File: config.mk
export PLATFORM = ihp-sg13g2
export DESIGN_NAME = logic_gate_unit
export DESIGN_NICKNAME = d
export VERILOG_FILES = /design/src/rtl/logic_gate_unit_pkg.sv /design/src/rtl/logic_reduce.sv /design/src/rtl/logic_gate_unit.sv
export SDC_FILE = /design/constraint.sdc
export NUM_CORES = 1
export LEC_CHECK = 0
export BUFFER_PORTS_ARGS = -buffer_cell sg13g2_buf_2
export CORE_MARGIN = 25
export CORE_UTILIZATION = 27
export CTS_BUF_LIST = sg13g2_buf_4 sg13g2_buf_8 sg13g2_buf_16
export DETAILED_ROUTE_END_ITERATION = 12
export PLACE_DENSITY_LB_ADDON = 0.1
export SETUP_SLACK_MARGIN = 0.2
export SYNTH_ARGS = -nofsm -noshare
export SYNTH_HDL_FRONTEND = slang
export SYNTH_HIERARCHICAL = 1
export SYNTH_SLANG_ARGS = --single-unit
File: constraint.sdc
create_clock -name clk -period 2.1 [get_ports clk]
set_clock_uncertainty 0.15 [all_clocks]
set_input_delay 0.105 -clock clk [delete_from_list [all_inputs] [get_ports clk]]
set_output_delay 0.105 -clock clk [all_outputs]
set_load 0.05 [all_outputs]
File: src/rtl/logic_gate_unit_pkg.sv
// Shared definitions for the logic gate unit: op encodings, base-op
// classification helpers and FSM state codes.
package logic_gate_unit_pkg;

    // Operation encodings presented on in_op
    localparam logic [2:0] OP_AND  = 3'd0;
    localparam logic [2:0] OP_OR   = 3'd1;
    localparam logic [2:0] OP_XOR  = 3'd2;
    localparam logic [2:0] OP_NAND = 3'd3;
    localparam logic [2:0] OP_NOR  = 3'd4;
    localparam logic [2:0] OP_XNOR = 3'd5;

    // FSM state codes, kept as plain constants for compatibility with older cells
    localparam logic [0:0] ST_IDLE  = 1'b0;
    localparam logic [0:0] ST_ACCUM = 1'b1;

    // Base operator used while folding; inversion is applied only at emission
    typedef enum logic [1:0] {
        BASE_AND = 2'd0,
        BASE_OR  = 2'd1,
        BASE_XOR = 2'd2
    } base_op_e;

    // Codes 6 and 7 have no meaning and fall back to AND
    function automatic logic op_is_illegal(input logic [2:0] op);
        return (op > OP_XNOR);
    endfunction

    // Inverting ops fold with their base op and complement the final result once
    function automatic logic op_is_inv(input logic [2:0] op);
        return (op == OP_NAND) || (op == OP_NOR) || (op == OP_XNOR);
    endfunction

    // Map any op code (legal or not) onto the operator used for folding
    function automatic base_op_e op_base(input logic [2:0] op);
        case (op)
            OP_AND, OP_NAND: return BASE_AND;
            OP_OR, OP_NOR:   return BASE_OR;
            OP_XOR, OP_XNOR: return BASE_XOR;
            default:         return BASE_AND;
        endcase
    endfunction

endpackage

File: src/rtl/logic_reduce.sv
// Combinational reduction of NUM_IN operands of WIDTH bits each using a
// non-inverting base operator (AND/OR/XOR).
module logic_reduce
    import logic_gate_unit_pkg::*;
#(
    parameter int WIDTH  = 8,
    parameter int NUM_IN = 2
) (
    input  base_op_e                  base_op,
    input  logic [NUM_IN*WIDTH-1:0]   data,
    output logic [WIDTH-1:0]          result
);

    // Fold operand 0 with every following operand under the selected base op
    always_comb begin
        result = data[WIDTH-1:0];
        for (int k = 1; k < NUM_IN; k++) begin
            case (base_op)
                BASE_OR:  result = result | data[k*WIDTH +: WIDTH];
                BASE_XOR: result = result ^ data[k*WIDTH +: WIDTH];
                default:  result = result & data[k*WIDTH +: WIDTH];
            endcase
        end
    end

endmodule

File: src/rtl/logic_gate_unit.sv
// Registered bitwise logic unit. Reduces NUM_IN operands per beat with a
// selectable op and can fold a whole burst of beats into one result.
// Valid/ready handshakes on both sides; the output register holds while
// the consumer stalls.
module logic_gate_unit
    import logic_gate_unit_pkg::*;
#(
    parameter int  WIDTH     = 8,
    parameter int  NUM_IN    = 2,
    parameter int  MAX_BEATS = 16,
    localparam int CNT_W     = $clog2(MAX_BEATS + 1)
) (
    input  logic                     clk,
    input  logic                     rst,
    input  logic                     in_valid,
    output logic                     in_ready,
    input  logic [NUM_IN*WIDTH-1:0]  in_data,
    input  logic [2:0]               in_op,
    input  logic                     in_acc,
    input  logic                     in_last,
    output logic                     out_valid,
    input  logic                     out_ready,
    output logic [WIDTH-1:0]         out_data,
    output logic [CNT_W-1:0]         out_count,
    output logic                     out_err
);

    logic [0:0]       state_q;
    logic [WIDTH-1:0] acc_q;
    logic [2:0]       op_q;
    logic [CNT_W-1:0] cnt_q;
    logic             err_q;

    logic             beat_fire;
    logic             in_burst;
    logic [2:0]       eff_op;
    base_op_e         eff_base;
    logic [WIDTH-1:0] beat_red;
    logic [WIDTH-1:0] fold;
    logic [WIDTH-1:0] final_data;
    logic [CNT_W-1:0] cnt_next;
    logic             err_next;
    logic             emit;
    logic             start_burst;

    assign in_ready  = !out_valid || out_ready;
    assign beat_fire = in_valid && in_ready;
    assign in_burst  = (state_q == ST_ACCUM);

    // During a burst the op latched on the first beat governs every fold
    assign eff_op   = in_burst ? op_q : in_op;
    assign eff_base = op_base(eff_op);

    logic_reduce #(
        .WIDTH  (WIDTH),
        .NUM_IN (NUM_IN)
    ) u_reduce (
        .base_op (eff_base),
        .data    (in_data),
        .result  (beat_red)
    );

    // Combine the current beat with the running accumulator and work out the
    // next count, error and whether this beat completes a result
    always_comb begin
        fold        = beat_red;
        cnt_next    = CNT_W'(1);
        err_next    = op_is_illegal(in_op);
        start_burst = 1'b0;
        emit        = 1'b0;
        if (in_burst) begin
            case (eff_base)
                BASE_OR:  fold = acc_q | beat_red;
                BASE_XOR: fold = acc_q ^ beat_red;
                default:  fold = acc_q & beat_red;
            endcase
            if (cnt_q == CNT_W'(MAX_BEATS)) begin
                cnt_next = cnt_q;
                err_next = 1'b1;
            end else begin
                cnt_next = cnt_q + CNT_W'(1);
                err_next = err_q || (in_op != op_q);
            end
            emit = beat_fire && in_last;
        end else begin
            start_burst = beat_fire && in_acc && !in_last;
            emit        = beat_fire && !(in_acc && !in_last);
        end
        final_data = op_is_inv(eff_op) ? ~fold : fold;
    end

    // Burst state: FSM, accumulator, latched op, beat counter and sticky error
    always_ff @(posedge clk) begin
        if (rst) begin
            state_q <= ST_IDLE;
            acc_q   <= '0;
            op_q    <= '0;
            cnt_q   <= '0;
            err_q   <= 1'b0;
        end else if (beat_fire) begin
            if (in_burst) begin
                acc_q <= fold;
                cnt_q <= cnt_next;
                err_q <= err_next;
                if (in_last) begin
                    state_q <= ST_IDLE;
                end
            end else if (start_burst) begin
                acc_q   <= beat_red;
                op_q    <= in_op;
                cnt_q   <= CNT_W'(1);
                err_q   <= op_is_illegal(in_op);
                state_q <= ST_ACCUM;
            end
        end
    end

    // Output register: load on a completing beat, clear valid once consumed
    always_ff @(posedge clk) begin
        if (rst) begin
            out_valid <= 1'b0;
            out_data  <= '0;
            out_count <= '0;
            out_err   <= 1'b0;
        end else if (emit) begin
            out_valid <= 1'b1;
            out_data  <= final_data;
            out_count <= cnt_next;
            out_err   <= err_next;
        end else if (out_ready) begin
            out_valid <= 1'b0;
        end
    end

endmodule
After elaboration in Yosys (flattened, before gate mapping)
Index checks and enable logic that the tools add are counted.

Register bits after elaboration: 33. Input bits: 25. Logic and storage cells: 70.

$add $sub $neg: 1. Magnitude comparators: 1. Equality and inequality tests: 9. Mux-type cells: 23. Bitwise gates (word level): 8. Reduce and logical (&&, ||, !) cells: 19.

Operators by type and width (count): $mux 8 (4); $pmux 8 s2 (2); $mux 5 (4); $and 8x8->8 (2); $or 8x8->8 (2); $xor 8x8->8 (2); $mux 1 (11); $not 8->8 (1); $eq 3x2->1 const B (2); $eq 3x3->1 const B (2); $logic_and 1x1->1 (6); $add 5x1->5 const B (1); $eq 5x5->1 const B (1); $logic_or 1x1->1 (4); $pmux 2 s2 (1); $reduce_bool 2->1 (2); $reduce_or 2->1 (2); $eq 3x1->1 const B (1); $gt 3x3->1 const B (1); $logic_not 1->1 (3); $mux 3 (1); $ne 3x3->1 (1); $reduce_and 3->1 (1); $eq 2x1->1 const B (1); other kinds (3) (3).

Longest topological paths before layout
Gate-level depths: netlist (run 1).

Word-level depth: 11. Mapped depth: 14.

By module
The synthesis (run 1) kept the hierarchy.

Modules (own cells, without submodules): logic_gate_unit (times used 1, cells an instance 322, area each 4477.8 µm², seq. area each 1616.6 µm²); logic_reduce (times used 1, cells an instance 34, area each 304.8 µm², seq. area each 0.0 µm²).

Least setup slack after synthesis (run 1)
No wires, ideal clock.

Kind: flip-flop to flip-flop. From: reg state_q, in the netlist in_burst. To: reg out_data[2]. Library setup time: 118 ps. Data arrival time: 1630 ps. Slack: 202 ps. Cell stages (with the launch flop): 13. Path buffers: 2. Clock period less this slack: 1898 ps. Cell sequence: dfrbpq_1 inv_1 buf_1 buf_2 nor3_1 or2_1 xnor2_1 a21oi_1 nand3_1 o21ai_1 a221oi_1 o21ai_1 mux2_1.

Cells in the longest elaborated chain, start to end: 11.

Ends and longest elaborated chain: from (decl) (line logic_gate_unit.sv:28) `logic [0:0] state_q;`; from (signal assigned) (line logic_gate_unit.sv:95) `state_q <= ST_IDLE;`; from (signal assigned) (line logic_gate_unit.sv:106) `state_q <= ST_IDLE;`; from (signal assigned) (line logic_gate_unit.sv:113) `state_q <= ST_ACCUM;`; $mux 3 (*) (line logic_gate_unit.sv:51) `assign eff_op = in_burst ? op_q : in_op;`; $eq 3x3->1 (tied with other cells) (line logic_gate_unit_pkg.sv:36) `case (op)`; $reduce_or 2->1 (line logic_gate_unit_pkg.sv:36); $pmux 2 s2 (*) (line logic_gate_unit_pkg.sv:36); via eff_base[0] (line logic_gate_unit.sv:37) `base_op_e eff_base;`; $eq 2x2->1 or $eq 2x1->1 (tied branches) (line logic_reduce.sv:18) `case (base_op)`; $pmux 8 s2 (*) (line logic_reduce.sv:18); via beat_red[2] (line logic_gate_unit.sv:38) `logic [WIDTH-1:0] beat_red;`; $and 8x8->8 (tied with other cells) (line logic_gate_unit.sv:75) `default: fold = acc_q & beat_red;`; $pmux 8 s2 (line logic_gate_unit.sv:72) `case (eff_base)`; $mux 8 (*) (line logic_gate_unit.sv:71) `if (in_burst) begin`; $not 8->8 (line logic_gate_unit.sv:89) `final_data = op_is_inv(eff_op) ? ~fold : fold;`; $mux 8 (*) (line logic_gate_unit.sv:89); to (signal assigned) (line logic_gate_unit.sv:127) `out_data <= final_data;`; to (decl) (line logic_gate_unit.sv:23) `output logic [WIDTH-1:0] out_data,`.

The timed path passes the listed nets; every way through them passes the cells marked *. A chain may end at the register's enable or synchronous reset.

Worst setup path after layout (run 1)
From: reg op_q[0]. To: reg out_data[2].

Cells in the longest elaborated chain, start to end: 11.

Ends and longest elaborated chain: from (decl) (line logic_gate_unit.sv:30) `logic [2:0] op_q;`; from (signal assigned) (line logic_gate_unit.sv:110) `op_q <= in_op;`; $mux 3 (*) (line logic_gate_unit.sv:51); $eq 3x3->1 (tied with other cells) (line logic_gate_unit_pkg.sv:36); $reduce_or 2->1 (line logic_gate_unit_pkg.sv:36); $pmux 2 s2 (*) (line logic_gate_unit_pkg.sv:36); via eff_base[1] (line logic_gate_unit.sv:37); $eq 2x2->1 or $eq 2x1->1 (tied branches) (line logic_reduce.sv:18); $pmux 8 s2 (*) (line logic_reduce.sv:18); via beat_red[2] (line logic_gate_unit.sv:38); $and 8x8->8 (tied with other cells) (line logic_gate_unit.sv:75); $pmux 8 s2 (line logic_gate_unit.sv:72); $mux 8 (*) (line logic_gate_unit.sv:71); $not 8->8 (line logic_gate_unit.sv:89); $mux 8 (*) (line logic_gate_unit.sv:89).

Marks and branches as above.

==> results of run 1 <==
==> registers in the layout, summed over array words and instances (netlist names) <==
register and count:
out_count 5, err_q 1, out_data 8, out_err 1, out_valid 1, acc_q 8
op_q 3, cnt_q 5, in_burst 1
==> worst paths after layout <==
kind | to | slack [ns] | cells past startpoint
setup / recovery | out_data[2]$_SDFFE_PP0P_ | 0.17 | 15
hold / removal | op_q[2]$_SDFFE_PP0P_ | 0.05 | 3
setup reg to reg | out_data[2]$_SDFFE_PP0P_ | 0.17 | 15
hold reg to reg | out_count[2]$_SDFFE_PP0P_ | 0.14 | 2
==> critical path, delay by kind of cell, from the launching register on <==
kind,cells,cell delay (ns)
AOI/OAI and AO/OA,7,0.78
buffers and inverters,4,0.33
and+or+nand+nor,3,0.21
DFF,1,0.20
muxes,1,0.15
==> Yosys cell counts, types with 4 or more instances <==
cell type,number,area (um2)
a21o_1,6,76.2
a21oi_1,26,236
a221oi_1,21,305
a22oi_1,4,43.4
and2_1,8,72.6
buf_1,11,79.8
buf_2,8,72.6
buf_8,5,118
dfrbpq_1,33,1620
inv_1,16,87.1
mux2_1,11,200
nand2_1,50,363
nand2b_1,13,118
nand3_1,15,136
nand3b_1,10,127
nand4_1,11,120
nor2_1,20,145
nor3_1,4,36.3
o21ai_1,52,472
or2_1,13,118
xnor2_1,4,58.1
==> area by class of cell <==
class	instances	area, um2	share of cell area (%)
multi-input combinational	280	2820	49.0
clock inverter	7	38.1	0.661
timing repair buffer	95	822	14.3
clock buffer	9	131	2.27
tie	33	240	4.16
inverter	16	87.1	1.51
sequential	33	1620	28.1
==> per-layer routing <==
layer / up-vias / part of all wire [%] / GRT usage (%)
Metal4: 0 / 3.9 / 0.0800
Metal2: 1297 / 49 / 11.7
Metal5: - / 0 / 0
Metal1: 1482 / - / -
Metal3: 50 / 47 / 8.32
==> cells by family (layout without fill, tap and decap cells) <==
family / count (synthesis) / count (layout)
xor+xnor: 6 / 6
other cells: 1 / 33
compound gates: 109 / 109
mux: 11 / 11
buf+inv: 42 / 127
flops: 33 / 33
simple gates: 154 / 154
==> power groups by stage <==
stage | clock (mW) | sequential, mW | combinational [mW]
3_5_place_dp | 0 | 0.929 | 0.329
6_report | 0.353 | 0.918 | 0.368
2_1_floorplan | 0 | 0.961 | 0.198
5_1_grt | 0.400 | 0.921 | 0.404
4_1_cts | 0.367 | 0.918 | 0.352
3_3_place_gp | 0 | 0.929 | 0.328
==> what timing repair did <==
item                                   CTS  global route
endpoints found under the hold margin    7             0
hold buffers                             4             0
setup endpoints to repair               16            15
setup buffers                            5            15
gates resized for setup                  7             8
pin swaps                                6            17
==> through the flow <==
stage | power (mW) | setup slack [ns] | utilization [%]
after floorplan | 1.16 | 0.202 | -
after CTS | 1.64 | 0.199 | 33.0
after detailed placement | 1.26 | 0.00833 | 31.1
after global placement | 1.26 | -0.00326 | 31.1
after global routing | 1.72 | 0.0515 | 33.8
final | 1.64 | 0.168 | 33.8
==> results.json, run 1 <==
{
  "clockBufferDepth": 2,
  "cp-end-kind": "flip-flop",
  "cpPeakStageDelay_ns": 0.21,
  "crit_path_cell_trace": "buf_2 -> nor2_2 -> a22oi_1 -> a21oi_2 -> buf_1 -> nand2b_2 -> buf_1 -> buf_1 -> o21ai_1 -> a21oi_2 -> nand3_1 -> o21ai_1 -> a221oi_1 -> o21ai_1 -> mux2_1",
  "fmax_mhz": 518,
  "fin_crit_sh_pct": 92.0,
  "final-setup-viol-count": 0,
  "fillers": 1179,
  "worst_path_max_delay_cell": "a221oi_1",
  "ant_nets": 0,
  "synth_comb_area_leader": "simple AND/OR/NAND/NOR gates",
  "dieArea_um2": 33500,
  "portBuffers": 40,
  "diodes": 0,
  "synth-xor-area-share_pct": 1.82,
  "cp_max_fo": 6,
  "clock_power_share_pct": 21.5,
  "yosys.area_share.simple_pct": 28.3,
  "overflow": 0,
  "synth_compound_area_share_pct": 23.7,
  "grt_antenna_before_repair": 0,
  "yosys.cell_types.count": 31,
  "slew_headroom_pct": 80.4,
  "grt_pass1_wl_um": 18400,
  "crit_path_start_kind": "flip-flop",
  "cts_num_sinks": 33,
  "hold_viol": 0,
  "drt_iter0_markers": 154,
  "tightest_slew_ns": 0.492,
  "yosys_warnings": 4,
  "arrival_ns": 1.91,
  "grt_pass1_vias": 2809,
  "clock_latency_ns": 0.24,
  "core-area_um2": 17000,
  "p_sw_mw": 0.428,
  "synth_cells": 356,
  "share_comb_of_total_power_pct": 22.4,
  "worstHoldPathType": "primary input to flip-flop",
  "drv_slew": 0,
  "start_util_pct": 28.1,
  "wl_metal2_um": 6130,
  "wl_per_cell_um": 26.2,
  "ctsHtreeMaxLevel": 3,
  "synth-seq-area-share_pct": 33.8,
  "fin_nets": 493,
  "drc": 0,
  "firstDrtPassIters": 6,
  "layout_common_cells": "o21ai_1 (52), nand2_1 (48), buf_1 (46), buf_2 (44), tiehi (33)",
  "min_from": "in_op[2]",
  "timing.hold.ws_ns": 0.0515,
  "cp-startpoint": "op_q[0]$_SDFFE_PP0P_",
  "clock-root-buffer": "buf_4",
  "max_cap_violations": 0,
  "ys_ff_latch": 33,
  "grt_start_max_net_pins": 9,
  "viasPerCell": 5.98,
  "cts_tree": "done",
  "ir_drop_mv": 3.97,
  "hpwl_um": 9300,
  "ys.flop_type": "dfrbpq_1",
  "p_int_mw": 1.21,
  "drt-total-wl_um": 12400,
  "drive_gt1_share_pct": 15.0,
  "syn2layout_area_growth_pct": 20.5,
  "status": "complete, no violations",
  "layout.cells.non_filler": 473,
  "path_clk_slew_ns": 0.05,
  "critical_path_class": "flip-flop to flip-flop",
  "power_switching_share_pct": 26.1,
  "ios": 41,
  "crit_required_ns": 2.07,
  "cts_buffers": 9,
  "final_area_um2": 5760,
  "fin_setup_tns_ns": 0,
  "drv_fanout": 0,
  "finalWeightedCongestion": 0.486,
  "wl_metal4_um": 482,
  "rsz0062_at_grt": "yes",
  "rr_startpoint": "op_q[0]$_SDFFE_PP0P_",
  "vias": 2829,
  "track_usage_pct": 4.93,
  "p_leak_nw": 713,
  "syn_area_um2": 4780,
  "layout_min_cycle_time_ns": 1.93,
  "powerDensity_nw_per_um2": 284,
  "placed_cell_area_um2": 5300,
  "metal3WireLength_um": 5780,
  "row_count": 34,
  "dpl.cell_count": 433,
  "fp.dieH_um": 183,
  "die_x_um": 183,
  "synth.avg_cell_area_um2": 13.4,
  "final_common_cell": "o21ai_1",
  "tap_cells": 0,
  "synthMuxAreaShare_pct": 4.17,
  "seq_power_share_pct": 56.0
}
Note: power is estimated with default switching activity, not from simulation.
==> run 2: changes to the inputs <==
Settings changed: SETUP_SLACK_MARGIN 0.2 to 0.3.
==> run 2 against run 1 <==
  * Combinational power grew 6.5%
  * Die area is the same
  * Clock power shrank 2%
  * Count of clock-buffer cells in the layout is the same
  * Maximum frequency grew 2.2%
  * First-iteration DRC count shrank 16%
  * Total power grew 1.2%
  * Core utilization grew 0.52 points
  * Setup slack gained 0.041 ns
  * Sequential cell count is the same
  * Sequential power is essentially flat
  * Non-clock buffer count grew 8
==> results.json, run 2 (synthesis results as in run 1) <==
{
  "hpwl_um": 9420,
  "wl_metal2_um": 6560,
  "die_x_um": 183,
  "ios": 41,
  "tap_cells": 0,
  "arrival_ns": 1.86,
  "drive_gt1_share_pct": 15.6,
  "core-area_um2": 17000,
  "ant_nets": 0,
  "rsz0062_at_grt": "yes",
  "crit_path_start_kind": "flip-flop",
  "drv_slew": 0,
  "cp_max_fo": 7,
  "hold_viol": 0,
  "cts_buffers": 9,
  "highest_layer": "Metal4",
  "ctsHtreeMaxLevel": 3,
  "slew_headroom_pct": 82.9,
  "final_area_um2": 5850,
  "drc": 0,
  "grt_start_max_net_pins": 9,
  "cts_num_sinks": 33,
  "track_usage_pct": 5.12,
  "grt_antenna_before_repair": 0,
  "viasPerCell": 5.90,
  "fp.dieH_um": 183,
  "syn2layout_area_growth_pct": 22.3,
  "fin_setup_tns_ns": 0,
  "layout_common_cells": "buf_1 (53), o21ai_1 (52), nand2_1 (49), buf_2 (44), tiehi (33)",
  "min_from": "in_valid",
  "p_leak_nw": 717,
  "start_util_pct": 28.1,
  "final-setup-viol-count": 0,
  "clock_latency_ns": 0.23,
  "max_cap_violations": 0,
  "firstDrtPassIters": 4,
  "fin_crit_sh_pct": 90.1,
  "path_clk_slew_ns": 0.04,
  "ir_drop_mv": 2.50,
  "powerDensity_nw_per_um2": 283,
  "vias": 2836,
  "clockBufferDepth": 2,
  "fin_nets": 501,
  "wl_metal4_um": 257,
  "cp-startpoint": "op_q[0]$_SDFFE_PP0P_",
  "reg_top3": "acc_q x8, out_data x8",
  "layout_min_cycle_time_ns": 1.89,
  "total_power_mw": 1.66,
  "crit_required_ns": 2.07,
  "metal3WireLength_um": 5820,
  "dieArea_um2": 33500,
  "critical_path_class": "flip-flop to flip-flop",
  "placed_cell_area_um2": 5320,
  "wl_per_cell_um": 26.3,
  "drv_fanout": 0,
  "tightest_slew_ns": 0.428,
  "diodes": 0,
  "row_count": 34,
  "cts_tree": "done",
  "status": "complete, no violations",
  "fmax_mhz": 529,
  "grt_pass1_vias": 2799,
  "drt-total-wl_um": 12600,
  "clock-root-buffer": "buf_4",
  "cp-end-kind": "flip-flop",
  "grt_pass1_wl_um": 19300,
  "drt_iter0_markers": 129,
  "final_common_cell": "buf_1",
  "fillers": 1155,
  "finalWeightedCongestion": 0.505,
  "worstHoldPathType": "primary input to flip-flop",
  "overflow": 0,
  "portBuffers": 40,
  "rr_startpoint": "op_q[0]$_SDFFE_PP0P_"
}
[run 2: repair_timing]
| action | in CTS | in global routing |
|---|---|---|
| hold endpoints to repair | 2 | 0 |
| hold buffers | 3 | 0 |
| setup endpoints to repair | 11 | 16 |
| gates resized for setup | 13 | 7 |
| setup buffers | 14 | 15 |
| pin swaps | 13 | 24 |
[run 2: per-stage QoR]
stage | instances | setup slack [ns] | hold WS [ns] | util [%]
after floorplan | 388 | 0.273 | 0.0411 | -
after global placement | 433 | 0.128 | 0.126 | 31.3
after detailed placement | 433 | 0.102 | 0.121 | 31.3
after CTS | 466 | 0.259 | 0.0310 | 33.4
after global routing | 481 | 0.105 | 0.0341 | 34.4
final | 481 | 0.209 | 0.0360 | 34.4
[run 2: power by group]
part,internal (mW),total (mW),switching (mW)
clock,0.167,0.347,0.179
sequential,0.898,0.919,0.0213
combinational,0.161,0.392,0.230
[run 2: layout make-up]
| cell class | count | area [um2] | share of cell area, % |
|---|---|---|---|
| clock buffers | 9 | 131 | 2.23 |
| clock inverters | 7 | 38.1 | 0.651 |
| flip-flops and latches | 33 | 1620 | 27.8 |
| repair buffers | 103 | 904 | 15.4 |
| tie cells | 33 | 240 | 4.09 |
| multi-input cells | 280 | 2830 | 48.3 |
| inverters | 16 | 88.9 | 1.52 |
[run 2: critical path: stages, from the launching register on]
cell      delay, ns
dfrbpq_2       0.22
nand2b_1       0.08
inv_1          0.04
a22oi_1        0.08
a21oi_2        0.11
xnor2_1        0.13
buf_8          0.12
buf_8          0.08
a21oi_2        0.11
nand2_1        0.07
o21ai_1        0.10
a221oi_1       0.12
o21ai_1        0.18
mux2_1         0.19
[run 2: final timing paths]
path | to | slack, ns | depth (start not counted)
worst max-delay path | out_data[3]$_SDFFE_PP0P_ | 0.21 | 13
worst min-delay path | cnt_q[0]$_SDFFE_PP0P_ | 0.04 | 3
worst max register to register | out_data[3]$_SDFFE_PP0P_ | 0.21 | 13
worst min register to register | out_count[1]$_SDFFE_PP0P_ | 0.15 | 2
[run 2: routing by layer]
layer | GRT usage (%) | vias to the layer above
Metal5 | 0 | -
Metal4 | 0 | 0
Metal3 | 8.34 | 64
Metal2 | 12.6 | 1269
Metal1 | - | 1503
==> run 3: changes to the inputs <==
Settings changed: CORE_MARGIN 25 to 20, HOLD_SLACK_MARGIN set to 0.05.
==> run 3 against run 2 <==
  * Maximum frequency is 1.6% higher
  * Setup slack improved by 0.030 ns
  * Sequential cell count unchanged
  * Hold slack improved by 0.030 ns
  * Core utilization increased by 0.064 points
  * Via count decreased by 2.0%
==> results.json, run 3 (synthesis results as in run 1) <==
{
  "status": "complete, no violations",
  "seq_area_um2": 1620,
  "overflow": 0,
  "drv_slew": 0,
  "grt_start_max_net_pins": 9,
  "cts_tree": "done",
  "start_util_pct": 28.1,
  "grt_antenna_before_repair": 0,
  "path_clk_slew_ns": 0.05,
  "cts_buffers": 9,
  "clock_latency_ns": 0.24,
  "worst_path_max_delay_cell": "o21ai_1",
  "row_count": 34,
  "critPathBufInv": 3,
  "ant_nets": 0,
  "slew_headroom_pct": 85.6,
  "hold_viol": 0,
  "fin_nets": 497,
  "clock-root-buffer": "buf_4",
  "p_int_mw": 1.22,
  "wl_metal2_um": 6020,
  "drt-total-wl_um": 12100,
  "portBuffers": 40,
  "p_leak_nw": 714,
  "cp-end-kind": "flip-flop",
  "wl_metal4_um": 245,
  "syn2layout_area_growth_pct": 22.6,
  "diodes": 0,
  "rsz0062_at_grt": "yes",
  "max_cap_violations": 0,
  "tightest_slew_ns": 0.361,
  "ctsHtreeMaxLevel": 3,
  "drc": 0,
  "layout_common_cells": "o21ai_1 (52), nand2_1 (47), buf_1 (46), buf_2 (43), tiehi (33)",
  "grt_pass1_wl_um": 18300,
  "drt_iter0_markers": 118,
  "pre_cts_ws_ns": -0.0502,
  "drv_fanout": 0,
  "drive_gt1_share_pct": 16.4,
  "core-area_um2": 17000,
  "crit_path_start_kind": "flip-flop",
  "crit_path_cell_trace": "nand2b_1 -> inv_1 -> a22oi_1 -> a21oi_2 -> xnor2_1 -> buf_4 -> buf_1 -> a21oi_2 -> nand2_1 -> o21ai_1 -> a221oi_1 -> o21ai_1 -> mux2_1",
  "fillers": 1164,
  "fin_crit_sh_pct": 88.6,
  "share_comb_of_total_power_pct": 23.1,
  "placed_cell_area_um2": 5340,
  "arrival_ns": 1.84,
  "power_switching_share_pct": 26.0,
  "tap_cells": 0,
  "worstHoldPathType": "primary input to flip-flop",
  "die_x_um": 173,
  "fin_util_pct": 34.4,
  "crit_family": "compound AO/OA/AOI/OAI gates",
  "dieArea_um2": 30000,
  "ir_drop_mv": 2.79,
  "final-setup-viol-count": 0,
  "firstDrtPassIters": 4,
  "reg_top3": "acc_q x8, out_data x8",
  "vias": 2779,
  "cp_max_fo": 6,
  "cpPeakStageDelay_ns": 0.23,
  "timing.hold.ws_ns": 0.0664,
  "seq_power_share_pct": 55.5,
  "wl_per_cell_um": 25.4,
  "cts_num_sinks": 33,
  "grt_pass1_vias": 2739,
  "fp.dieH_um": 173,
  "ios": 41,
  "postLayoutSetupSlackWorst_ns": 0.239,
  "metal3WireLength_um": 5840,
  "multi_input_area_um2": 2840,
  "p_sw_mw": 0.431,
  "clock_power_share_pct": 21.4,
  "track_usage_pct": 5.47,
  "total_power_mw": 1.66,
  "clockBufferDepth": 2,
  "powerDensity_nw_per_um2": 282,
  "rrSetupSlack_ns": 0.24,
  "hpwl_um": 9140,
  "viasPerCell": 5.83,
  "layout_min_cycle_time_ns": 1.86,
  "fmax_mhz": 537,
  "final_area_um2": 5860,
  "crit_required_ns": 2.08,
  "final_common_cell": "o21ai_1",
  "critical_path_class": "flip-flop to flip-flop",
  "finalWeightedCongestion": 0.510
}
-- run 3: repair_timing --
item                       in CTS  in global routing
setup endpoints to repair      16                 15
hold endpoints to repair       10                  1
setup buffers                  14                  5
pin swaps                      17                 17
hold buffers                    6                  1
gates resized for setup        10                 12
-- run 3: power by group through the flow --
| stage | Combinational, mW | Clock [mW] | Sequential, mW |
|---|---|---|---|
| 6_report | 0.382 | 0.353 | 0.919 |
| 3_5_place_dp | 0.330 | 0 | 0.930 |
| 2_1_floorplan | 0.202 | 0 | 0.961 |
| 4_1_cts | 0.360 | 0.372 | 0.919 |
| 5_1_grt | 0.418 | 0.402 | 0.922 |
| 3_3_place_gp | 0.330 | 0 | 0.930 |
-- run 3: area by class of cell --
cell class | instances | share of cell area (%)
Sequential cell | 33 | 27.7
Tie cell | 33 | 4.09
Clock inverter | 7 | 0.650
Multi-Input combinational cell | 280 | 48.4
Timing Repair Buffer | 99 | 15.4
Inverter | 16 | 1.55
Clock buffer | 9 | 2.23
-- run 3: worst reg2reg max path, stage by stage (launching register included) --
cell and delay (ns):
dfrbpq_2 0.20, nand2b_1 0.08, inv_1 0.04, a22oi_1 0.10, a21oi_2 0.09, xnor2_1 0.11, buf_4 0.10, buf_1 0.08
a21oi_2 0.10, nand2_1 0.08, o21ai_1 0.09, a221oi_1 0.11, o21ai_1 0.23, mux2_1 0.20
-- run 3: routing by layer --
layer	global-route usage, %	vias up	share of wire (%)
Metal1	-	1498	-
Metal2	12.8	1238	50
Metal3	9.47	43	48
Metal4	0	0	2.0
Metal5	0	-	0
-- run 3: per-stage QoR --
| stage | std cells | TNS [ns] |
|---|---|---|
| final | 477 | 0 |
| after global routing | 477 | 0 |
| after CTS | 471 | 0 |
| after detailed placement | 435 | -0.0502 |
| after global placement | 435 | -0.0134 |
| after floorplan | 388 | 0 |
-- run 3: final timing paths --
kind                                                  end                 startpoint  cells past startpoint
worst min-delay path                 op_q[0]$_SDFFE_PP0P_                   in_op[0]                      3
worst max register to register   out_data[4]$_SDFFE_PP0P_       op_q[1]$_SDFFE_PP0P_                     13
worst min register to register  out_count[2]$_SDFFE_PP0P_  out_count[2]$_SDFFE_PP0P_                      2
worst max-delay path             out_data[4]$_SDFFE_PP0P_       op_q[1]$_SDFFE_PP0P_                     13
